File: src/rtl/uart_frame_decoder_pkg.sv
// ---------------------------------------------------------------------------
// uart_frame_decoder_pkg
// Shared constants for the UART frame decoder and its neighbours:
//   state_t             - frame parser states (HUNT / LEN / DATA)
//   SYNC_BYTE_DEF       - default frame start marker
//   CLKS_PER_BIT        - 57600 baud at 100 MHz, shared with the UART receiver
//   TIMEOUT_CYCLES_DEF  - idle allowance between bytes, 20 bit times
//   MAX_LEN_DEF         - default largest legal payload length
// ---------------------------------------------------------------------------
package uart_frame_decoder_pkg;

  typedef enum logic [1:0] {
    HUNT = 2'd0,
    LEN  = 2'd1,
    DATA = 2'd2
  } state_t;

  localparam logic [7:0] SYNC_BYTE_DEF      = 8'h7E;
  localparam int         CLKS_PER_BIT       = 1736;
  localparam int         TIMEOUT_CYCLES_DEF = 20 * CLKS_PER_BIT;
  localparam int         MAX_LEN_DEF        = 16;

endpackage

File: src/rtl/uart_frame_decoder_if.sv
// ---------------------------------------------------------------------------
// uart_frame_decoder_if
// Byte stream in from the UART receiver, payload stream and status out.
//   rx_data/rx_valid             - received byte + one-cycle strobe
//   pl_data/pl_valid             - payload byte + one-cycle strobe
//   pl_first/pl_last             - payload position markers (with pl_valid)
//   frame_done/frame_err         - one-cycle completion / error pulses
//   err_count                    - saturating frame error count
//   led                          - last payload byte of last good frame
// master: the side feeding bytes and consuming results (receiver + LED logic)
// slave : the decoder itself
// ---------------------------------------------------------------------------
interface uart_frame_decoder_if;

  logic [7:0] rx_data;
  logic       rx_valid;
  logic [7:0] pl_data;
  logic       pl_valid;
  logic       pl_first;
  logic       pl_last;
  logic       frame_done;
  logic       frame_err;
  logic [7:0] err_count;
  logic [7:0] led;

  modport master (
    output rx_data, rx_valid,
    input  pl_data, pl_valid, pl_first, pl_last,
    input  frame_done, frame_err, err_count, led
  );

  modport slave (
    input  rx_data, rx_valid,
    output pl_data, pl_valid, pl_first, pl_last,
    output frame_done, frame_err, err_count, led
  );

endinterface

File: src/rtl/uart_frame_decoder_timeout_ctr.sv
// ---------------------------------------------------------------------------
// frame_timeout_ctr
// Idle counter for the inside-a-frame gap check.
//   CLK, reset  - clock, asynchronous active-low reset
//   i_run       - counting enabled (parser is inside a frame)
//   i_clear     - a byte arrived this cycle; restart the idle count
//   o_expire    - TIMEOUT_CYCLES-1 idle cycles counted and still no byte
// ---------------------------------------------------------------------------
module frame_timeout_ctr
  import uart_frame_decoder_pkg::*;
#(
  parameter int TIMEOUT_CYCLES = TIMEOUT_CYCLES_DEF
) (
  input  logic CLK,
  input  logic reset,
  input  logic i_run,
  input  logic i_clear,
  output logic o_expire
);

  localparam int            CW       = $clog2(TIMEOUT_CYCLES);
  localparam logic [CW-1:0] CNT_LAST = CW'(TIMEOUT_CYCLES - 1);

  logic [CW-1:0] r_cnt;
  logic          w_at_last;

  assign w_at_last = (r_cnt == CNT_LAST);

  // A byte in the expiring cycle wins: clear takes priority over expiry.
  assign o_expire = i_run && !i_clear && w_at_last;

  always_ff @(posedge CLK or negedge reset) begin
    if (!reset) begin
      r_cnt <= '0;
    end else if (!i_run || i_clear) begin
      r_cnt <= '0;
    end else if (!w_at_last) begin
      r_cnt <= r_cnt + CW'(1);
    end
  end

endmodule

File: src/rtl/uart_frame_decoder.sv
// ---------------------------------------------------------------------------
// uart_frame_decoder
// Hunts for SYNC_BYTE, reads a length byte, then forwards that many payload
// bytes with first/last markers. Reports completion and errors (zero or
// oversize length, inter-byte timeout) and holds the last payload byte of
// the most recent good frame on led. All outputs are registered, one CLK
// after the rx_valid cycle that caused them.
//   CLK    - system clock
//   reset  - asynchronous active-low reset (aborts a frame silently)
//   bus    - uart_frame_decoder_if.slave (byte in, payload/status out)
// ---------------------------------------------------------------------------
module uart_frame_decoder
  import uart_frame_decoder_pkg::*;
#(
  parameter logic [7:0] SYNC_BYTE      = SYNC_BYTE_DEF,
  parameter int         MAX_LEN        = MAX_LEN_DEF,
  parameter int         TIMEOUT_CYCLES = TIMEOUT_CYCLES_DEF
) (
  input  logic                  CLK,
  input  logic                  reset,
  uart_frame_decoder_if.slave   bus
);

  state_t     r_state;
  state_t     w_next_state;
  logic [7:0] r_remain;
  logic       r_first;

  logic       w_run;
  logic       w_expire;
  logic       w_len_ok;
  logic       w_len_accept;
  logic       w_pl_valid;
  logic       w_pl_first;
  logic       w_pl_last;
  logic       w_err;

  logic [7:0] r_pl_data;
  logic       r_pl_valid;
  logic       r_pl_first;
  logic       r_pl_last;
  logic       r_frame_done;
  logic       r_frame_err;
  logic [7:0] r_err_count;
  logic [7:0] r_led;

  function automatic logic [7:0] sat_inc8(input logic [7:0] v);
    return (v == 8'hFF) ? v : v + 8'd1;
  endfunction

  assign w_run    = (r_state != HUNT);
  assign w_len_ok = (bus.rx_data != 8'd0) && (bus.rx_data <= 8'(MAX_LEN));

  frame_timeout_ctr #(
    .TIMEOUT_CYCLES (TIMEOUT_CYCLES)
  ) u_timeout (
    .CLK      (CLK),
    .reset    (reset),
    .i_run    (w_run),
    .i_clear  (bus.rx_valid),
    .o_expire (w_expire)
  );

  always_ff @(posedge CLK or negedge reset) begin
    if (!reset) r_state <= HUNT;
    else        r_state <= w_next_state;
  end

  always_comb begin
    w_next_state = r_state;
    case (r_state)
      HUNT: if (bus.rx_valid && bus.rx_data == SYNC_BYTE) w_next_state = LEN;
      LEN: begin
        if (bus.rx_valid)  w_next_state = w_len_ok ? DATA : HUNT;
        else if (w_expire) w_next_state = HUNT;
      end
      DATA: begin
        if (bus.rx_valid) begin
          if (r_remain == 8'd1) w_next_state = HUNT;
        end else if (w_expire) begin
          w_next_state = HUNT;
        end
      end
      default: w_next_state = HUNT;
    endcase
  end

  always_comb begin
    w_pl_valid   = (r_state == DATA) && bus.rx_valid;
    w_pl_first   = w_pl_valid && r_first;
    w_pl_last    = w_pl_valid && (r_remain == 8'd1);
    w_len_accept = (r_state == LEN) && bus.rx_valid && w_len_ok;
    // w_expire is already masked by rx_valid, so a byte never also errors.
    w_err        = ((r_state == LEN) && bus.rx_valid && !w_len_ok) ||
                   (w_run && w_expire);
  end

  always_ff @(posedge CLK or negedge reset) begin
    if (!reset) begin
      r_pl_data    <= 8'd0;
      r_pl_valid   <= 1'b0;
      r_pl_first   <= 1'b0;
      r_pl_last    <= 1'b0;
      r_frame_done <= 1'b0;
      r_frame_err  <= 1'b0;
      r_err_count  <= 8'd0;
      r_led        <= 8'd0;
      r_remain     <= 8'd0;
      r_first      <= 1'b0;
    end else begin
      r_pl_valid   <= w_pl_valid;
      r_pl_first   <= w_pl_first;
      r_pl_last    <= w_pl_last;
      r_frame_done <= w_pl_last;
      r_frame_err  <= w_err;
      if (w_pl_valid) r_pl_data   <= bus.rx_data;
      if (w_pl_last)  r_led       <= bus.rx_data;
      if (w_err)      r_err_count <= sat_inc8(r_err_count);
      if (w_len_accept) begin
        r_remain <= bus.rx_data;
        r_first  <= 1'b1;
      end else if (w_pl_valid) begin
        r_remain <= r_remain - 8'd1;
        r_first  <= 1'b0;
      end
    end
  end

  assign bus.pl_data    = r_pl_data;
  assign bus.pl_valid   = r_pl_valid;
  assign bus.pl_first   = r_pl_first;
  assign bus.pl_last    = r_pl_last;
  assign bus.frame_done = r_frame_done;
  assign bus.frame_err  = r_frame_err;
  assign bus.err_count  = r_err_count;
  assign bus.led        = r_led;

endmodule

File: src/flat_wrapper.sv
// flat-port wrapper written by rule: the top's interface ports become plain ports
module uart_frame_decoder_flat import uart_frame_decoder_pkg::*;
#(
  parameter logic [7:0] SYNC_BYTE      = SYNC_BYTE_DEF,
  parameter int         MAX_LEN        = MAX_LEN_DEF,
  parameter int         TIMEOUT_CYCLES = TIMEOUT_CYCLES_DEF
)
  (CLK, reset, bus_rx_data, bus_rx_valid, bus_pl_data, bus_pl_valid, bus_pl_first, bus_pl_last, bus_frame_done, bus_frame_err, bus_err_count, bus_led);
  uart_frame_decoder_if bus_i ();
  input  logic CLK;
  input  logic reset;
  input wire logic [$bits(bus_i.rx_data)-1:0] bus_rx_data;
  input wire logic [$bits(bus_i.rx_valid)-1:0] bus_rx_valid;
  output wire logic [$bits(bus_i.pl_data)-1:0] bus_pl_data;
  output wire logic [$bits(bus_i.pl_valid)-1:0] bus_pl_valid;
  output wire logic [$bits(bus_i.pl_first)-1:0] bus_pl_first;
  output wire logic [$bits(bus_i.pl_last)-1:0] bus_pl_last;
  output wire logic [$bits(bus_i.frame_done)-1:0] bus_frame_done;
  output wire logic [$bits(bus_i.frame_err)-1:0] bus_frame_err;
  output wire logic [$bits(bus_i.err_count)-1:0] bus_err_count;
  output wire logic [$bits(bus_i.led)-1:0] bus_led;
  assign bus_i.rx_data = bus_rx_data;
  assign bus_i.rx_valid = bus_rx_valid;
  assign bus_pl_data = bus_i.pl_data;
  assign bus_pl_valid = bus_i.pl_valid;
  assign bus_pl_first = bus_i.pl_first;
  assign bus_pl_last = bus_i.pl_last;
  assign bus_frame_done = bus_i.frame_done;
  assign bus_frame_err = bus_i.frame_err;
  assign bus_err_count = bus_i.err_count;
  assign bus_led = bus_i.led;
  uart_frame_decoder #(.SYNC_BYTE(SYNC_BYTE), .MAX_LEN(MAX_LEN), .TIMEOUT_CYCLES(TIMEOUT_CYCLES)) u_core (.CLK(CLK), .reset(reset), .bus(bus_i));
endmodule
File: config.mk
export PLATFORM = ihp-sg13g2
export DESIGN_NAME = uart_frame_decoder_flat
export DESIGN_NICKNAME = d
export VERILOG_FILES = /design/src/rtl/uart_frame_decoder_pkg.sv /design/src/rtl/uart_frame_decoder_if.sv /design/src/rtl/uart_frame_decoder_timeout_ctr.sv /design/src/rtl/uart_frame_decoder.sv /design/src/flat_wrapper.sv
export SDC_FILE = /design/constraint.sdc
export NUM_CORES = 1
export LEC_CHECK = 0
export ABC_AREA = 0
export ABC_CLOCK_PERIOD_IN_PS = 3800
export BUFFER_PORTS_ARGS = -buffer_cell sg13g2_buf_2
export CAP_MARGIN = 25
export CORE_MARGIN = 20
export CORE_UTILIZATION = 60
export CTS_CLUSTER_DIAMETER = 150
export DETAILED_ROUTE_END_ITERATION = 7
export PLACE_DENSITY = 0.86
export SYNTH_ARGS = -nofsm -noshare
export SYNTH_HDL_FRONTEND = slang
export SYNTH_HIERARCHICAL = 1
export SYNTH_SLANG_ARGS = --single-unit
File: constraint.sdc
create_clock -name CLK -period 3.8 [get_ports CLK]
set_input_delay 0.19 -clock CLK [delete_from_list [all_inputs] [get_ports CLK]]
set_output_delay 0.19 -clock CLK [all_outputs]
set_load 0.1 [all_outputs]
File: ihp-sg13g2_excerpts/config.mk
# Excerpt of ihp-sg13g2/config.mk
# The design's config.mk overrides what is set with ?=.
export DONT_USE_CELLS += \
sg13g2_lgcp_1 \
sg13g2_sighold \
sg13g2_slgcp_1 \
sg13g2_dfrbp_2
export MIN_ROUTING_LAYER    ?= Metal2
export MAX_ROUTING_LAYER    ?= Metal5
File: ihp-sg13g2_excerpts/tech.lef
# Excerpt of ihp-sg13g2/lef/sg13g2_tech.lef
LAYER Metal1
  TYPE ROUTING ;
  DIRECTION HORIZONTAL ;
  PITCH 0.42 ;
  WIDTH 0.16 ;
END Metal1
LAYER Metal2
  TYPE ROUTING ;
  DIRECTION VERTICAL ;
  PITCH 0.48 ;
  WIDTH 0.20 ;
END Metal2
LAYER Metal3
  TYPE ROUTING ;
  DIRECTION HORIZONTAL ;
  PITCH 0.42 ;
  WIDTH 0.20 ;
END Metal3
LAYER Metal4
  TYPE ROUTING ;
  DIRECTION VERTICAL ;
  PITCH 0.48 ;
  WIDTH 0.20 ;
END Metal4
LAYER Metal5
  TYPE ROUTING ;
  DIRECTION HORIZONTAL ;
  PITCH 0.42 ;
  WIDTH 0.20 ;
END Metal5
# Excerpt of ihp-sg13g2/lef/sg13g2_stdcell.lef
SITE CoreSite
  CLASS CORE ;
  SIZE 0.48 BY 3.78 ;
END CoreSite
File: ihp-sg13g2_excerpts/setRC.tcl
# Excerpt of ihp-sg13g2/setRC.tcl
# kohm/um and pF/um, for estimates until the routed wires are extracted.
set_layer_rc -layer Metal2 -resistance 2.53519E-03 -capacitance 1.69121E-04
set_layer_rc -layer Metal3 -resistance 1.54329E-03 -capacitance 1.82832E-04
set_layer_rc -layer Metal4 -resistance 6.31424E-04 -capacitance 1.66454E-04
set_layer_rc -layer Metal5 -resistance 6.84051E-04 -capacitance 8.57431E-05
set_wire_rc -signal -resistance 2.07259E-03 -capacitance 1.73072E-04
set_wire_rc -clock -resistance 2.48603E-03 -capacitance 1.44812E-04
File: ihp-sg13g2_excerpts/cells.lib
/* Parts of the Liberty data used for synthesis and timing (excerpt, values as in the source). It
   holds, for a selection of cell families, the type with the most instances after synthesis of run
   1. Some cells of the worst setup path after layout of run 1 are included. Some of that path's
   arcs have their delay table, with only the index points near the path's slews and loads. Where
   several tables fit an arc's edges, the slowest sets its delay; tables that set no delay on this
   path are left out. Everything else is left out. */
/* ihp-sg13g2/lib/sg13g2_stdcell_typ_1p20V_25C.lib */
library (sg13g2_stdcell_typ_1p20V_25C) {
  delay_model : table_lookup;
  capacitive_load_unit (1,pf);
  leakage_power_unit : "1pW";
  time_unit : "1ns";
  voltage_unit : "1V";
  input_threshold_pct_fall : 50;
  input_threshold_pct_rise : 50;
  nom_temperature : 25;
  nom_voltage : 1.2;
  output_threshold_pct_fall : 50;
  output_threshold_pct_rise : 50;
  slew_lower_threshold_pct_fall : 20;
  slew_lower_threshold_pct_rise : 20;
  slew_upper_threshold_pct_fall : 80;
  slew_upper_threshold_pct_rise : 80;
  operating_conditions (sg13g2_stdcell_typ_1p20V_25C) {
    process : 1;
    temperature : 25;
    voltage : 1.2;
  }
  lu_table_template (TIMING_DELAY_7x7ds1) {
    variable_1 : input_net_transition;
    variable_2 : total_output_net_capacitance;
  }
  cell (sg13g2_dfrbpq_1) {
    area : 48.9888;
    cell_leakage_power : 510.516;
    pin (Q) {
      direction : "output";
      function : "IQ";
      max_capacitance : 0.3;
      timing () {
        related_pin : "CLK";
        timing_sense : non_unate;
        timing_type : rising_edge;
        cell_rise (TIMING_DELAY_7x7ds1) {
          index_1 ("0.0186, 0.0966");
          index_2 ("0.001, 0.0234");
          values ( \
            "0.156312, 0.221556", \
            "0.193883, 0.259702" \
          );
        }
      }
    }
    pin (CLK) {
      direction : "input";
      capacitance : 0.00276968;
      rise_capacitance : 0.00296935;
      fall_capacitance : 0.00253673;
    }
    pin (D) {
      direction : "input";
      capacitance : 0.00141962;
      rise_capacitance : 0.00140953;
      fall_capacitance : 0.00142972;
    }
    pin (RESET_B) {
      direction : "input";
      capacitance : 0.00508666;
      rise_capacitance : 0.00509659;
      fall_capacitance : 0.00507838;
    }
    ff (IQ,IQN) {
      clear : "RESET_B'";
      clocked_on : "CLK";
      next_state : "D";
    }
  }
  cell (sg13g2_mux2_1) {
    area : 18.144;
    cell_leakage_power : 246.339;
    pin (X) {
      direction : "output";
      function : "(!S*A0)+(S*A1)";
      max_capacitance : 0.3;
      timing () {
        related_pin : "S";
        timing_sense : negative_unate;
        timing_type : combinational;
        when : "(A0 * !A1)";
        cell_fall (TIMING_DELAY_7x7ds1) {
          index_1 ("0.174, 0.3294");
          index_2 ("0.001, 0.0234");
          values ( \
            "0.193266, 0.259153", \
            "0.223782, 0.289763" \
          );
        }
      }
    }
    pin (A0) {
      direction : "input";
      capacitance : 0.00278055;
      rise_capacitance : 0.00282301;
      fall_capacitance : 0.00273808;
    }
    pin (A1) {
      direction : "input";
      capacitance : 0.00288461;
      rise_capacitance : 0.0029269;
      fall_capacitance : 0.00284232;
    }
    pin (S) {
      direction : "input";
      capacitance : 0.00505031;
      rise_capacitance : 0.00509659;
      fall_capacitance : 0.00500403;
    }
  }
  cell (sg13g2_nand2b_1) {
    area : 9.072;
    pin (Y) {
      direction : "output";
      function : "!(!A_N*B)";
      max_capacitance : 0.3;
      timing () {
        related_pin : "B";
        timing_sense : negative_unate;
        timing_type : combinational;
        cell_fall (TIMING_DELAY_7x7ds1) {
          index_1 ("0.0186, 0.0966, 0.174");
          index_2 ("0.001, 0.0234, 0.039");
          values ( \
            "0.0378554, 0.132506, 0.196462", \
            "0.0611691, 0.167966, 0.232847", \
            "0.0754259, 0.198831, 0.266945" \
          );
        }
      }
    }
    pin (A_N) {
      direction : "input";
      capacitance : 0.00224218;
      rise_capacitance : 0.0022721;
      fall_capacitance : 0.00221226;
    }
    pin (B) {
      direction : "input";
      capacitance : 0.00302537;
      rise_capacitance : 0.00314371;
      fall_capacitance : 0.00290704;
    }
  }
  cell (sg13g2_nand4_1) {
    area : 10.8864;
    pin (Y) {
      direction : "output";
      function : "!(A*B*C*D)";
      max_capacitance : 0.3;
      timing () {
        related_pin : "D";
        timing_sense : negative_unate;
        timing_type : combinational;
        cell_fall (TIMING_DELAY_7x7ds1) {
          index_1 ("0.0186, 0.0966, 0.174");
          index_2 ("0.001, 0.0234");
          values ( \
            "0.0829563, 0.26089", \
            "0.108794, 0.289985", \
            "0.1265, 0.313436" \
          );
        }
      }
    }
    pin (A) {
      direction : "input";
      capacitance : 0.00287103;
      rise_capacitance : 0.00290247;
      fall_capacitance : 0.00283958;
    }
    pin (B) {
      direction : "input";
      capacitance : 0.00301034;
      rise_capacitance : 0.00310698;
      fall_capacitance : 0.00291369;
    }
    pin (C) {
      direction : "input";
      capacitance : 0.00302907;
      rise_capacitance : 0.00313842;
      fall_capacitance : 0.00291972;
    }
    pin (D) {
      direction : "input";
      capacitance : 0.00299934;
      rise_capacitance : 0.00312127;
      fall_capacitance : 0.00287742;
    }
  }
  cell (sg13g2_nor2_1) {
    area : 7.2576;
    cell_leakage_power : 82.9235;
    pin (Y) {
      direction : "output";
      function : "!(A+B)";
      max_capacitance : 0.3;
      timing () {
        related_pin : "B";
        timing_sense : negative_unate;
        timing_type : combinational;
        cell_rise (TIMING_DELAY_7x7ds1) {
          index_1 ("0.0966, 0.174, 0.3294");
          index_2 ("0.001, 0.0234");
          values ( \
            "0.0583183, 0.203188", \
            "0.0706742, 0.236449", \
            "0.0875366, 0.294866" \
          );
        }
      }
    }
    pin (A) {
      direction : "input";
      capacitance : 0.00304068;
      rise_capacitance : 0.00301218;
      fall_capacitance : 0.00306918;
    }
    pin (B) {
      direction : "input";
      capacitance : 0.00291906;
      rise_capacitance : 0.00299277;
      fall_capacitance : 0.00284534;
    }
  }
  cell (sg13g2_nor4_1) {
    area : 10.8864;
    pin (Y) {
      direction : "output";
      function : "!(A+B+C+D)";
      max_capacitance : 0.3;
      timing () {
        related_pin : "A";
        timing_sense : negative_unate;
        timing_type : combinational;
        cell_rise (TIMING_DELAY_7x7ds1) {
          index_1 ("0.0966, 0.174, 0.3294, 0.6408");
          index_2 ("0.001, 0.0234");
          values ( \
            "0.141161, 0.408673", \
            "0.158012, 0.427982", \
            "0.18102, 0.462158", \
            "0.208862, 0.519243" \
          );
        }
      }
      timing () {
        related_pin : "C";
        timing_sense : negative_unate;
        timing_type : combinational;
        cell_rise (TIMING_DELAY_7x7ds1) {
          index_1 ("0.0966, 0.174");
          index_2 ("0.001, 0.0234");
          values ( \
            "0.121566, 0.390387", \
            "0.138547, 0.414868" \
          );
        }
      }
    }
    pin (A) {
      direction : "input";
      capacitance : 0.00298675;
      rise_capacitance : 0.0029524;
      fall_capacitance : 0.00302109;
    }
    pin (B) {
      direction : "input";
      capacitance : 0.003003;
      rise_capacitance : 0.00299387;
      fall_capacitance : 0.00301212;
    }
    pin (C) {
      direction : "input";
      capacitance : 0.00297233;
      rise_capacitance : 0.00298617;
      fall_capacitance : 0.00295848;
    }
    pin (D) {
      direction : "input";
      capacitance : 0.00283259;
      rise_capacitance : 0.00292446;
      fall_capacitance : 0.00274073;
    }
  }
}
After elaboration in Yosys (flattened, before gate mapping)
Index checks and enable logic that the tools add are counted.
{"block": "word_totals", "reg_bits": 55, "latch_bits": 0, "ramBits": 0, "romBits": 0, "inputBits": 11, "out_inout_bits": 29, "elab_cells": 60, "mem_count": 0}
{"block": "op_classes", "n_addsub": 3, "mul": 0, "div_mod_pow": 0, "n_lt_le_gt_ge": 1, "eq_ne": 9, "shifts": 0, "muxes": 13, "bitwise_logic": 1, "reduce_logical": 22}
{"cell": "2-to-1 mux 16 bit", "n": 2}
{"cell": "adder 16 x 1 -> 16 bit, second input constant", "n": 1}
{"cell": "== test 16 bit, second input constant", "n": 1}
{"cell": "2-to-1 mux 8 bit", "n": 2}
{"cell": "2-to-1 mux 2 bit", "n": 6}
{"cell": "logical AND 1 bit", "n": 11}
{"cell": "adder 8 x 1 -> 8 bit, second input constant", "n": 1}
{"cell": "== test 8 x 1 -> 1 bit, second input constant", "n": 1}
{"cell": "== test 8 x 7 -> 1 bit, second input constant", "n": 1}
{"cell": "== test 8 bit, second input constant", "n": 1}
{"cell": "<= comparator 8 x 5 -> 1 bit, second input constant", "n": 1}
{"cell": "nonzero test 8 bit", "n": 1}
{"cell": "subtractor 8 x 1 -> 8 bit, second input constant", "n": 1}
{"cell": "case mux 2 bit (3 select lines)", "n": 1}
{"cell": "!= test 2 x 1 -> 1 bit, second input constant", "n": 2}
{"cell": "AND reduction 2 bit", "n": 2}
{"cell": "nonzero test 2 bit", "n": 2}
{"cell": "zero test 1 bit", "n": 3}
{"cell": "!= test 3 x 2 -> 1 bit, second input constant", "n": 1}
{"cell": "== test 2 x 1 -> 1 bit, second input constant", "n": 1}
{"cell": "== test 2 bit, second input constant", "n": 1}
{"cell": "zero test 2 bit", "n": 1}
{"cell": "logical OR 1 bit", "n": 2}
{"cell": "2-to-1 mux 1 bit", "n": 2}
{"cell": "inverter 1 bit", "n": 1}

Longest topological paths before layout
Gate-level depths: netlist of run 1.
{"block": "logic_depth", "word_depth": 6, "mapped_depth": 9, "ltp_nobuf": 7}

Modules after synthesis
Netlist of run 1, hierarchy kept.
{"mod": "uart_frame_decoder", "instances": 1, "cells_per_inst": 152, "area_each_um2": 3153.4, "seq_area_each_um2": 1910.6}
{"mod": "frame_timeout_ctr", "instances": 1, "cells_per_inst": 86, "area_each_um2": 1475.1, "seq_area_each_um2": 783.8}

Least setup slack after synthesis of run 1
Ideal clock, no wire load.
{"block": "synth_path", "path_kind": "register to register", "startpoint": "register u_core.r_state[1]", "endpoint": "register u_core.r_err_count[5], in the netlist u_core/bus.err_count[5]", "setup_time_ns": 0.140, "t_arrival_ns": 1.321, "t_required_ns": 3.660, "setup_slack_ns": 2.339, "path_stages_with_launch": 10, "n_path_buf": 2, "synth_period_minus_slack_ns": 1.461, "path_cell_list": "dfrbpq_1 nor2_1 inv_1 nand2b_1 buf_4 buf_1 nor2_1 nor4_2 nor3_1 xor2_1"}
{"block": "synth_between", "elab_chain_cells": 6, "elab_cells_between_ends": 9, "classes_between": "eq/ne: 1; reduce/logical: 8"}
{"item": "start: declaration", "line": "uart_frame_decoder.sv:24", "source": "state_t r_state;"}
{"item": "start signal: assignment", "line": "uart_frame_decoder.sv:66", "source": "else r_state <= w_next_state;"}
{"item": "nonzero test 2 bit", "line": "uart_frame_decoder.sv:51", "source": "assign w_run = (r_state != HUNT);"}
{"item": "net u_core.w_run", "line": "uart_frame_decoder.sv:29", "source": "logic w_run;"}
{"item": "logical AND 1 bit (2 in a row)", "line": "uart_frame_decoder_timeout_ctr.sv:30", "source": "assign o_expire = i_run && !i_clear && w_at_last;"}
{"item": "net u_core.w_expire", "line": "uart_frame_decoder.sv:30", "source": "logic w_expire;"}
{"item": "logical AND 1 bit", "line": "uart_frame_decoder.sv:95", "source": "(w_run && w_expire);"}
{"item": "logical OR 1 bit", "line": "uart_frame_decoder.sv:94", "source": "w_err = ((r_state == LEN) && bus.rx_valid && !w_len_ok) ||"}
{"item": "AND reduction 2 bit (no line)"}
{"item": "end signal: assignment", "line": "uart_frame_decoder.sv:118", "source": "if (w_err) r_err_count <= sat_inc8(r_err_count);"}
{"item": "end: declaration", "line": "uart_frame_decoder.sv:44", "source": "logic [7:0] r_err_count;"}
The timed path passes the listed nets, and every way through them passes these cells.
A chain may end at the register's enable or synchronous reset.

Final worst setup path of run 1
{"block": "layout_path", "startpoint": "register u_core.u_timeout.r_cnt[9]", "endpoint": "register u_core.r_err_count[3], in the netlist u_core/bus.err_count[3]"}
{"block": "layout_between", "elab_chain_cells": 5}
{"item": "start: declaration", "line": "uart_frame_decoder_timeout_ctr.sv:24", "source": "logic [CW-1:0] r_cnt;"}
{"item": "start signal: assignment", "line": "uart_frame_decoder_timeout_ctr.sv:38", "source": "r_cnt <= r_cnt + CW'(1);"}
{"item": "== test 16 bit", "line": "uart_frame_decoder_timeout_ctr.sv:27", "source": "assign w_at_last = (r_cnt == CNT_LAST);"}
{"item": "logical AND 1 bit", "line": "uart_frame_decoder_timeout_ctr.sv:30"}
{"item": "net u_core.w_expire", "line": "uart_frame_decoder.sv:30"}
{"item": "logical AND 1 bit", "line": "uart_frame_decoder.sv:95"}
{"item": "logical OR 1 bit", "line": "uart_frame_decoder.sv:94"}
{"item": "AND reduction 2 bit (no line)"}
The timed path passes the listed nets, and every way through them passes these cells.

Use of the excerpt's cells after synthesis of run 1
{"cell": "dfrbpq_1", "n": 55, "area_um2": 2694.4}
{"cell": "nor2_1", "n": 21, "area_um2": 152.4}
{"cell": "mux2_1", "n": 18, "area_um2": 326.6}
{"cell": "nor4_1", "n": 9, "area_um2": 98.0}
{"cell": "nand2b_1", "n": 6, "area_um2": 54.4}
{"cell": "nand4_1", "n": 5, "area_um2": 54.4}
{"cell": "other types (22)", "n": 124, "area_um2": 1248.3}
{"cell": "all cells", "n": 238, "area_um2": 4628.5}

Worst setup path after layout of run 1, arc by arc
With extracted wires. A load is pins plus wire; the timer also models wire resistance, so a delay can differ from the table's value at that load.
{"block": "layout_path_start", "path_kind": "register to register", "launch_clock_arrival_ns": 0.2255}
{"cell": "dfrbpq_1", "arc": "CLK->Q", "edge_in_out": "rise->rise", "input_wire_delay_ns": 0.0000, "input_slew_ns": 0.0484, "fanout": 3, "load_pF": 0.0159, "cell_delay_ns": 0.2142}
{"cell": "nand4_1", "arc": "D->Y", "edge_in_out": "rise->fall", "input_wire_delay_ns": 0.0000, "input_slew_ns": 0.0729, "fanout": 4, "load_pF": 0.0151, "cell_delay_ns": 0.2143}
{"cell": "nor4_1", "arc": "A->Y", "edge_in_out": "fall->rise", "input_wire_delay_ns": 0.0002, "input_slew_ns": 0.1970, "fanout": 1, "load_pF": 0.0043, "cell_delay_ns": 0.2016}
{"cell": "nand2b_1", "arc": "B->Y", "edge_in_out": "rise->fall", "input_wire_delay_ns": 0.0000, "input_slew_ns": 0.1421, "fanout": 4, "load_pF": 0.0152, "cell_delay_ns": 0.1434}
{"cell": "nor2_1", "arc": "B->Y", "edge_in_out": "fall->rise", "input_wire_delay_ns": 0.0001, "input_slew_ns": 0.1108, "fanout": 2, "load_pF": 0.0143, "cell_delay_ns": 0.1490}
{"cell": "nor4_2", "arc": "A->Y", "edge_in_out": "rise->fall", "input_wire_delay_ns": 0.0003, "input_slew_ns": 0.1427, "fanout": 8, "load_pF": 0.0337, "cell_delay_ns": 0.1311}
{"cell": "nor4_1", "arc": "C->Y", "edge_in_out": "fall->rise", "input_wire_delay_ns": 0.0005, "input_slew_ns": 0.1038, "fanout": 1, "load_pF": 0.0075, "cell_delay_ns": 0.2016}
{"cell": "mux2_1", "arc": "S->X", "edge_in_out": "rise->fall", "input_wire_delay_ns": 0.0001, "input_slew_ns": 0.1859, "fanout": 1, "load_pF": 0.0034, "cell_delay_ns": 0.2025}
{"block": "layout_capture", "t_arrival_ns": 1.6845, "t_required_ns": 3.9120, "setup_slack_ns": 2.2274}

==> metrics.yaml, run 1 <==
status: "complete, no violations"
crit_top_cell: "nor4_1"
first_global_vias: 1871
grt_use_metal3: 0.0998
num_vias: 1830
peakVddDrop_v: 0.00196
cts_setup_buffers: 0
num_tap_cells: 0
antenna_found_initial: 0
vias_per_cell: 6.33
hold_viol: 0
min_period_ns: 1.57
end_kind: "flop"
io-pin-count: 40
cts_sinks: 55
final_cell_mix: "55 x dfrbpq_1, 39 x buf_2, 21 x nor2_1"
yosysWarnings: 5
grt_pass1_wl_um: 11300
slew_headroom: 0.866
design_area_sq_um: 5110
final_common_cell: "dfrbpq_1"
cp.arrival_ns: 1.68
synthCells: 238
hold_buffers: 0
insertion_delay_ns: 0.23
syn_to_final_growth_pct: 10.4
cpPeakStageDelay_ns: 0.21
cts_resized: 0
power.leakage_nw: 161
p_sw_frac: 0.208
wl_per_cell_um: 24.4
utilization: 0.704
switching_power_w: 0.000255
cts_tree: "built"
yosysUniqueCellTypes: 28
initial_core_util: 0.637
skew_ns: 0.00359
max_freq_mhz: 636
drive_gt1_frac: 0.180
placed_area_sq_um: 4980
grt-ovfl-total: 0
antenna_left: 0
drt_iter0_markers: 90
finalWirelength_um: 7070
use_metal2: 0.157
fp.dieH_um: 128
setup-violations-final: 0
ys_ff_latch: 55
ys_seq_area_frac: 0.582
drc: 0
tightestPinTransition_ns: 0.337
critPathKind: "reg2reg"
p_comb_frac: 0.135
hp-class: "in2reg"
die-area_sq_um: 16300
numCtsBuffers: 9
cp_max_fo: 8
port_buffers: 39
drv_cap: 0
seqPwrFrac: 0.701
dp_cells: 279
powerDensity_nw_per_um2: 240
root_buffer: "buf_4"
n_antenna_cell: 0
slowest_stage: "dfrbpq_1"
finalWorstSetupSlack_ns: 2.23
slew_violations: 0
grt_use_total: 0.0626
cp_top_family: "simple AND/OR/NAND/NOR gates"
htree_num_levels: 3
avgSynthCellArea_sq_um: 19.4
pre_cts_ws_ns: 2.26
required_ns: 3.91
grt_max_degree: 9
worstPathCellList: "nand4_1 > nor4_1 > nand2b_1 > nor2_1 > nor4_2 > nor4_1 > mux2_1"
core_area_sq_um: 7260
synth_fp_nets: 249
clk_pin_slew_ns: 0.05
synth_area_sq_um: 4630
fp.dieW_um: 128
dr.pass1.iters: 4
rsz0062_at_grt: "false"
grtUsagemetal4: 0
p_clk_frac: 0.163
place_congestion: 0.528
placementRows: 22
period_share: 0.414
nets: 301
finalSetupTns_ns: 0
dp_hpwl_um: 5510
cp.buffers_inverters: 0
grt_busiest_layer: "Metal2"
final_cells: 289
internal_power_w: 0.000973
cp-start-kind: "flop"
clk_path_buf_depth: 2
drv_fanout: 0
[path summary, 6_finish.rpt]
| path | startpoint | endpoint | slack (ns) | cells after the start |
|---|---|---|---|---|
| max in group asynchronous | reset | u_core/u_timeout/r_cnt[15] | 2.83 | 4 |
| min in group asynchronous | reset | u_core/bus.led[1] | 0.20 | 1 |
| worst min-delay path | bus_rx_data[0] | u_core/r_remain[0] | 0.17 | 3 |
| worst max-delay path | u_core/u_timeout/r_cnt[9] | u_core/bus.err_count[3] | 2.23 | 7 |
| worst min register to register | u_core/r_first | u_core/bus.pl_first | 0.30 | 2 |
| worst max register to register | u_core/u_timeout/r_cnt[9] | u_core/bus.err_count[3] | 2.23 | 7 |
[synth_stat cells]
cell type  count  area (sq um)
a21o_1         1          12.7
a21oi_1       16           145
and2_1         3          27.2
and3_1         1          12.7
and4_1         1          14.5
buf_1          8          58.1
buf_4          3          43.5
dfrbpq_1      55          2690
inv_1         11          59.9
mux2_1        18           327
mux2_2         2          39.9
nand2_1       11          79.8
nand2b_1       6          54.4
nand3_1        7          63.5
nand3b_1       1          12.7
nand4_1        5          54.4
nor2_1        21           152
nor2_2         1          10.9
nor2b_1        6          54.4
nor3_1        15           136
nor4_1         9          98.0
nor4_2         1          21.8
o21ai_1        8          72.6
or2_1          2          18.1
or3_1          7          88.9
or4_1          3          43.5
xnor2_1        9           131
xor2_1         7           102
[metal layers]
metal,share of wire,vias up,wire length (um)
Metal1,-,967,-
Metal2,0.53,837,3740
Metal4,0.022,0,157
Metal3,0.45,26,3170
Metal5,0,-,0
[flip-flops by register name, summed over array words and instances (netlist names)]
signal,count
u_core/u_timeout/r_cnt,16
u_core/bus.err_count,8
u_core/bus.led,8
u_core/bus.pl_data,8
u_core/r_remain,8
u_core/r_state,2
u_core/bus.frame_done,1
u_core/bus.frame_err,1
u_core/bus.pl_first,1
u_core/bus.pl_valid,1
u_core/r_first,1
[cells by family after synthesis]
family	Yosys count	share of synthesized area
buf+inv	22	0.0349
flops	55	0.582
compound gates	25	0.0498
simple gates	100	0.204
xor+xnor	16	0.0502
mux	20	0.0792
[metrics by stage]
step	power, W	hold WS [ns]
global placement	0.00104	0.282
CTS	0.00124	0.161
detailed placement	0.00104	0.298
floorplan	0.000993	0.256
finish	0.00123	0.174
global route	0.00126	0.163
[worst register-to-register path: stages, from the launching register on]
cell	delay (ns)
dfrbpq_1	0.21
nand4_1	0.21
nor4_1	0.20
nand2b_1	0.14
nor2_1	0.15
nor4_2	0.13
nor4_1	0.20
mux2_1	0.20
[power by group through the flow]
stage	sequential (W)	clock [W]	combinational [W]
6_report	0.000861	0.000201	0.000166
5_1_grt	0.000863	0.000225	0.000175
4_1_cts	0.000861	0.000207	0.000167
3_5_place_dp	0.000871	0	0.000167
3_3_place_gp	0.000870	0	0.000166
2_1_floorplan	0.000951	0	0.0000417
[area by class of cell]
type	instances	area (sq um)
clock buffer	9	131
multi-input combinational	161	1770
timing repair buffer	52	448
inverter	11	59.9
clock inverter	1	5.44
sequential	55	2690
fill	329	2150
(Power assumes the default switching activity.)
==> inputs of run 2 (changes only) <==
ABC_AREA = 1   (was 0)
ABC_CLOCK_PERIOD_IN_PS = 1450   (was 3800)
CORE_UTILIZATION = 56   (was 60)
PLACE_DENSITY = 0.81   (was 0.86)
clock period = 1.45 ns   (was 3.8 ns; I/O delays follow)
==> metrics.yaml, run 2 <==
hold_viol: 0  # unchanged
pre_cts_ws_ns: 0.0721  # was 2.26 ns
core_area_sq_um: 7930  # was 7260 sq um
place_congestion: 0.505  # was 0.528
hp-class: "in2reg"  # unchanged
required_ns: 1.56  # was 3.91 ns
end_kind: "flop"  # unchanged
placementRows: 23  # was 22
dp_cells: 349  # was 279
synthCells: 292  # was 238
fp.dieH_um: 131  # was 128 um
cts_sinks: 55  # unchanged
synthTopCellsByCount: "55 x dfrbpq_1, 50 x nand2_1, 36 x inv_1, 33 x nor2_1, 25 x o21ai_1"  # was 55 x dfrbpq_1, 21 x nor2_1, 18 x mux2_1, 16 x a21oi_1, 15 x nor3_1
drv_cap: 0  # unchanged
syn_to_final_growth_pct: 13.5  # was 10.4%
yosysMostFrequentCell: "dfrbpq_1"  # unchanged
io-pin-count: 40  # unchanged
finalSetupTns_ns: 0  # unchanged
num_vias: 2092  # was 1830
final_common_cell: "dfrbpq_1"  # unchanged
synth_ff_type: "dfrbpq_1"  # unchanged
final_cells: 359  # was 289
port_buffers: 39  # unchanged
peakVddDrop_v: 0.00992  # was 0.00196 V
avgSynthCellArea_sq_um: 16.0  # was 19.4 sq um
dp_hpwl_um: 6020  # was 5510 um
ys_ff_latch: 55  # unchanged
cts_tree: "built"  # unchanged
drv_fanout: 0  # unchanged
final_cell_mix: "55 x dfrbpq_1, 50 x nand2_1, 40 x buf_2"  # was 55 x dfrbpq_1, 39 x buf_2, 21 x nor2_1
insertion_delay_ns: 0.23  # about the same
min_period_ns: 1.33  # was 1.57 ns
hold_slack_ns: 0.0493  # was 0.174 ns
slew_violations: 0  # unchanged
antenna_found_initial: 0  # unchanged
grt_use_total: 0.0623  # was 0.0626
fillers: 386  # was 329
clk_pin_slew_ns: 0.04  # was 0.05 ns
slew_headroom: 0.905  # was 0.866
ys_seq_area_frac: 0.576  # was 0.582
wl_metal3_um: 3300  # was 3170 um
root_buffer: "buf_4"  # unchanged
status: "complete, no violations"  # unchanged
finalWorstSetupSlack_ns: 0.124  # was 2.23 ns
grt-ovfl-total: 0  # unchanged
wl_metal4_um: 200  # was 157 um
first_global_vias: 2017  # was 1871
max_freq_mhz: 754  # was 636 MHz
drc: 0  # unchanged
synth_fp_nets: 303  # was 249
tightestPinTransition_ns: 0.237  # was 0.337 ns
initial_core_util: 0.590  # was 0.637
power.leakage_nw: 190  # was 161 nW
period_share: 0.914  # was 0.414
synth_top_area_share: 0.576  # was 0.582
numCtsBuffers: 9  # unchanged
utilization: 0.670  # was 0.704
wl_metal2_um: 4030  # was 3740 um
vias_per_cell: 5.83  # was 6.33
n_antenna_cell: 0  # unchanged
grt_pass1_wl_um: 12100  # was 11300 um
largest_register_ffs: 16  # unchanged
finalWirelength_um: 7540  # was 7070 um
yosysUniqueCellTypes: 26  # was 28
wl_per_cell_um: 21.0  # was 24.4 um
clk_path_buf_depth: 2  # unchanged
critPathKind: "reg2reg"  # unchanged
drt_iter0_markers: 127  # was 90
cts_setup_buffers: 0  # unchanged
top_register: "u_core/u_timeout/r_cnt"  # unchanged
yosys-top-cells-area: "dfrbpq_1 58%, nand2_1 7.8%, nor2_1 5.1%"  # was dfrbpq_1 58%, mux2_1 7.1%, nor2_1 3.3%
nets: 371  # was 301
powerDensity_nw_per_um2: 786  # was 240 nW/um^2
num_tap_cells: 0  # unchanged
die-area_sq_um: 17300  # was 16300 sq um
synth_area_leader_cell: "dfrbpq_1"  # unchanged
antenna_left: 0  # unchanged
yosysWarnings: 5  # unchanged
grt_max_degree: 9  # unchanged
rsz0062_at_grt: "false"  # unchanged
skew_ns: 0.00585  # was 0.00359 ns
setup-violations-final: 0  # unchanged
fp.dieW_um: 131  # was 128 um
dr.pass1.iters: 4  # unchanged
htree_num_levels: 3  # unchanged
synth_area_sq_um: 4680  # was 4630 sq um
cp.arrival_ns: 1.44  # was 1.68 ns
drive_gt1_frac: 0.198  # was 0.180
cp-start-kind: "flop"  # unchanged
cp_max_fo: 6  # was 8
## run 2: cell count changes in the layout (fill, tap and decap cells not counted), moves of 6 or more
cell	delta
nor4_1	-7
nand2_1	+39
nor2_1	+12
nor2b_2	+6
buf_1	+10
mux2_1	-18
o21ai_1	+17
or3_1	-7
inv_1	+25
nand2_2	+6
nand3_1	+12
## run 2: cells by family (layout without fill, tap and decap cells)
group	Yosys count	in the layout	share of synthesized area
simple gates	143	143	0.262
flops	55	55	0.576
buf+inv	45	112	0.0562
compound gates	41	41	0.0807
xor+xnor	8	8	0.0248
## run 2: metrics by stage
stage / area [sq um] / power (W)
after floorplan: 4680 / 0.00341
after CTS: 5300 / 0.00420
final: 5310 / 0.00417
after detailed placement: 5160 / 0.00368
after global routing: 5310 / 0.00432
after global placement: 5160 / 0.00365
## run 2: layout make-up
cell class,count,area [sq um],area share
Sequential cell,55,2690,0.508
Clock inverter,1,5.44,0.00103
Multi-Input combinational cell,192,1730,0.326
Clock buffer,9,131,0.0246
Timing Repair Buffer,63,530,0.0998
Inverter,39,218,0.0410
## run 2: power breakdown
part           switching (W)  internal, W
clock               0.000291     0.000231
combinational       0.000848     0.000264
sequential          0.000114      0.00242
total                0.00125      0.00292
## run 2: path summary, 6_finish.rpt
check / startpoint / end / slack, ns / depth (start not counted)
setup / recovery: u_core/r_state[0] / u_core/bus.err_count[2] / 0.12 / 12
hold / removal: bus_rx_data[6] / u_core/bus.led[6] / 0.05 / 3
setup reg to reg: u_core/r_state[0] / u_core/bus.err_count[2] / 0.12 / 12
hold reg to reg: u_core/r_first / u_core/bus.pl_first / 0.29 / 2
max in group asynchronous: reset / u_core/u_timeout/r_cnt[15] / 0.89 / 3
min in group asynchronous: reset / u_core/bus.err_count[1] / 0.06 / 1
## run 2: routing by layer
metal,vias up,GRT usage,part of all wire
Metal4,5,0,0.027
Metal3,45,0.0961,0.44
Metal5,-,0,0.0023
Metal1,1119,-,-
Metal2,923,0.161,0.53
## run 2: what timing repair did
item	in CTS	in global routing
resized for setup	0	2
endpoints found under the setup margin	0	7
hold buffers	0	0
endpoints found under the hold margin	0	0
## run 2: critical path, stage by stage (launching register included)
cell and delay, ns:
dfrbpq_1 0.19, inv_1 0.05, nand2_1 0.07, nor2b_2 0.12, inv_1 0.08, nor4_2 0.17
nand2_1 0.09, inv_1 0.06, nand2_1 0.07, nand2_2 0.07, buf_2 0.11, nand3_1 0.08
nand2_1 0.05
==> inputs of run 3 (changes only) <==
CORE_MARGIN = 22   (was 20)
TNS_END_PERCENT = 100   (was not set)
==> metrics.yaml, run 3 (same netlist as run 2, synthesis figures left out) <==
cts_tree: "built"  # unchanged
skew_ns: 0.00494  # was 0.00585 ns
worstHoldEndpoint: "u_core/bus.led[5]"  # was u_core/bus.led[6]
fp.dieH_um: 135  # was 131 um
grt-ovfl-total: 0  # unchanged
cp-start-kind: "flop"  # unchanged
tightestPinTransition_ns: 0.273  # was 0.237 ns
port_buffers: 39  # unchanged
cp_max_fo: 8  # was 6
setup-violations-final: 0  # unchanged
root_buffer: "buf_4"  # unchanged
critPathKind: "reg2reg"  # unchanged
num_vias: 2074  # was 2092
seqPwrFrac: 0.606  # was 0.608
finalSetupTns_ns: 0  # unchanged
insertion_delay_ns: 0.23  # about the same
wl_per_cell_um: 21.9  # was 21.0 um
hold_buffers: 0  # unchanged
grt_use_total: 0.0615  # was 0.0623
hold_path_depth: 3  # unchanged
r2r-end: "u_core/bus.err_count[3]"  # was u_core/bus.err_count[2]
clk_path_buf_depth: 2  # unchanged
fp.dieW_um: 135  # was 131 um
hp-class: "in2reg"  # unchanged
drive_gt1_frac: 0.199  # was 0.198
top_register: "u_core/u_timeout/r_cnt"  # unchanged
numCtsBuffers: 9  # unchanged
largest_register_ffs: 16  # unchanged
final_common_cell: "dfrbpq_1"  # unchanged
drv_fanout: 0  # unchanged
grt_max_degree: 9  # unchanged
finalWorstSetupSlack_ns: 0.0856  # was 0.124 ns
r2r_slack_ns: 0.09  # was 0.12 ns
syn_to_final_growth_pct: 13.2  # was 13.5%
io-pin-count: 40  # unchanged
hold_slack_ns: 0.0498  # was 0.0493 ns
place_congestion: 0.502  # was 0.505
peakVddDrop_v: 0.00667  # was 0.00992 V
cp.arrival_ns: 1.48  # was 1.44 ns
r2r-start: "u_core/r_state[0]"  # unchanged
reg2reg_depth: 12  # unchanged
htree_num_levels: 3  # unchanged
internal_power_w: 0.00292  # about the same
cts_sinks: 55  # unchanged
dr.pass1.iters: 4  # unchanged
power.leakage_nw: 190  # about the same
grt_pass1_wl_um: 12500  # was 12100 um
first_global_vias: 2080  # was 2017
final_cell_mix: "55 x dfrbpq_1, 50 x nand2_1, 40 x buf_2"  # unchanged
nets: 369  # was 371
clk_pin_slew_ns: 0.05  # was 0.04 ns
hold_viol: 0  # unchanged
initial_core_util: 0.590  # unchanged
die-area_sq_um: 18300  # was 17300 sq um
slew_violations: 0  # unchanged
powerDensity_nw_per_um2: 789  # was 786 nW/um^2
design_area_sq_um: 5290  # was 5310 sq um
p_clk_frac: 0.127  # was 0.125
drc: 0  # unchanged
drt_iter0_markers: 88  # was 127
core_area_sq_um: 7930  # unchanged
switching_power_w: 0.00126  # was 0.00125 W
pre_cts_ws_ns: 0.0525  # was 0.0721 ns
n_antenna_cell: 0  # unchanged
end_kind: "flop"  # unchanged
p_comb_frac: 0.267  # about the same
placementRows: 23  # unchanged
dp_hpwl_um: 6280  # was 6020 um
antenna_found_initial: 0  # unchanged
vias_per_cell: 5.81  # was 5.83
p_sw_frac: 0.302  # was 0.300
finalWirelength_um: 7800  # was 7540 um
min_period_ns: 1.36  # was 1.33 ns
slew_headroom: 0.891  # was 0.905
status: "complete, no violations"  # unchanged
antenna_left: 0  # unchanged
required_ns: 1.57  # was 1.56 ns
period_share: 0.941  # was 0.914
hold_start: "bus_rx_data[5]"  # was bus_rx_data[6]
num_tap_cells: 0  # unchanged
placed_area_sq_um: 5150  # was 5160 sq um
rsz0062_at_grt: "false"  # unchanged
max_freq_mhz: 733  # was 754 MHz
drv_cap: 0  # unchanged
## run 3: cell types whose count changed in the layout (fill, tap and decap cells not counted)
cell | before | now
buf_1 | 23 | 21
## run 3: what timing repair did
action,in CTS,in global routing
endpoints found under the setup margin,0,8
resized for setup,0,2
setup buffers,0,0
## run 3: worst max-delay path, cell delays in order (launching register included)
cell and delay (ns):
dfrbpq_1 0.20, inv_1 0.06, nand2_1 0.08, nor2b_2 0.12
inv_1 0.08, nor4_2 0.17, nand2_1 0.09, inv_1 0.06
nand2_1 0.07, nand2_2 0.09, nand2_2 0.12, nand2_1 0.06
nand2_1 0.05
## run 3: power by group through the flow
stage	combinational [W]	sequential (W)	clock, W
6_report	0.00112	0.00253	0.000530
3_3_place_gp	0.00110	0.00255	0
4_1_cts	0.00112	0.00254	0.000545
2_1_floorplan	0.000306	0.00311	0
3_5_place_dp	0.00112	0.00256	0
5_1_grt	0.00119	0.00255	0.000595
## run 3: worst max path at each step
| stage | to | from |
|---|---|---|
| 2_1_floorplan | u_core/bus.err_count[0] | u_core/bus.err_count[0] |
| 3_3_place_gp | u_core/bus.err_count[5] | u_core/r_state[0] |
| 3_5_place_dp | u_core/bus.err_count[3] | u_core/r_state[0] |
| 4_1_cts | u_core/bus.err_count[3] | u_core/r_state[0] |
| 5_1_grt | u_core/bus.err_count[3] | u_core/r_state[0] |
| 6_report | u_core/bus.err_count[3] | u_core/r_state[0] |
## run 3: final cells by class
class	instances	area, sq um
multi-input cells	192	1730
clock inverters	1	5.44
fillers	386	2630
clock buffers	9	131
repair buffers	61	515
flip-flops and latches	55	2690
inverters	39	218
## run 3: layer usage
layer   track usage  vias up  routed length [um]
Metal1            -     1117                   -
Metal4            0        2                 127
Metal5            0        -                   2
Metal3       0.0939       37                3390
Metal2        0.161      918                4290
## run 3: per-stage QoR
step                      power (W)   util  instances
after floorplan             0.00341      -        292
after global placement      0.00365  0.649        347
after detailed placement    0.00368  0.649        347
after CTS                   0.00420  0.666        357
after global routing        0.00434  0.668        357
final                       0.00418  0.668        357
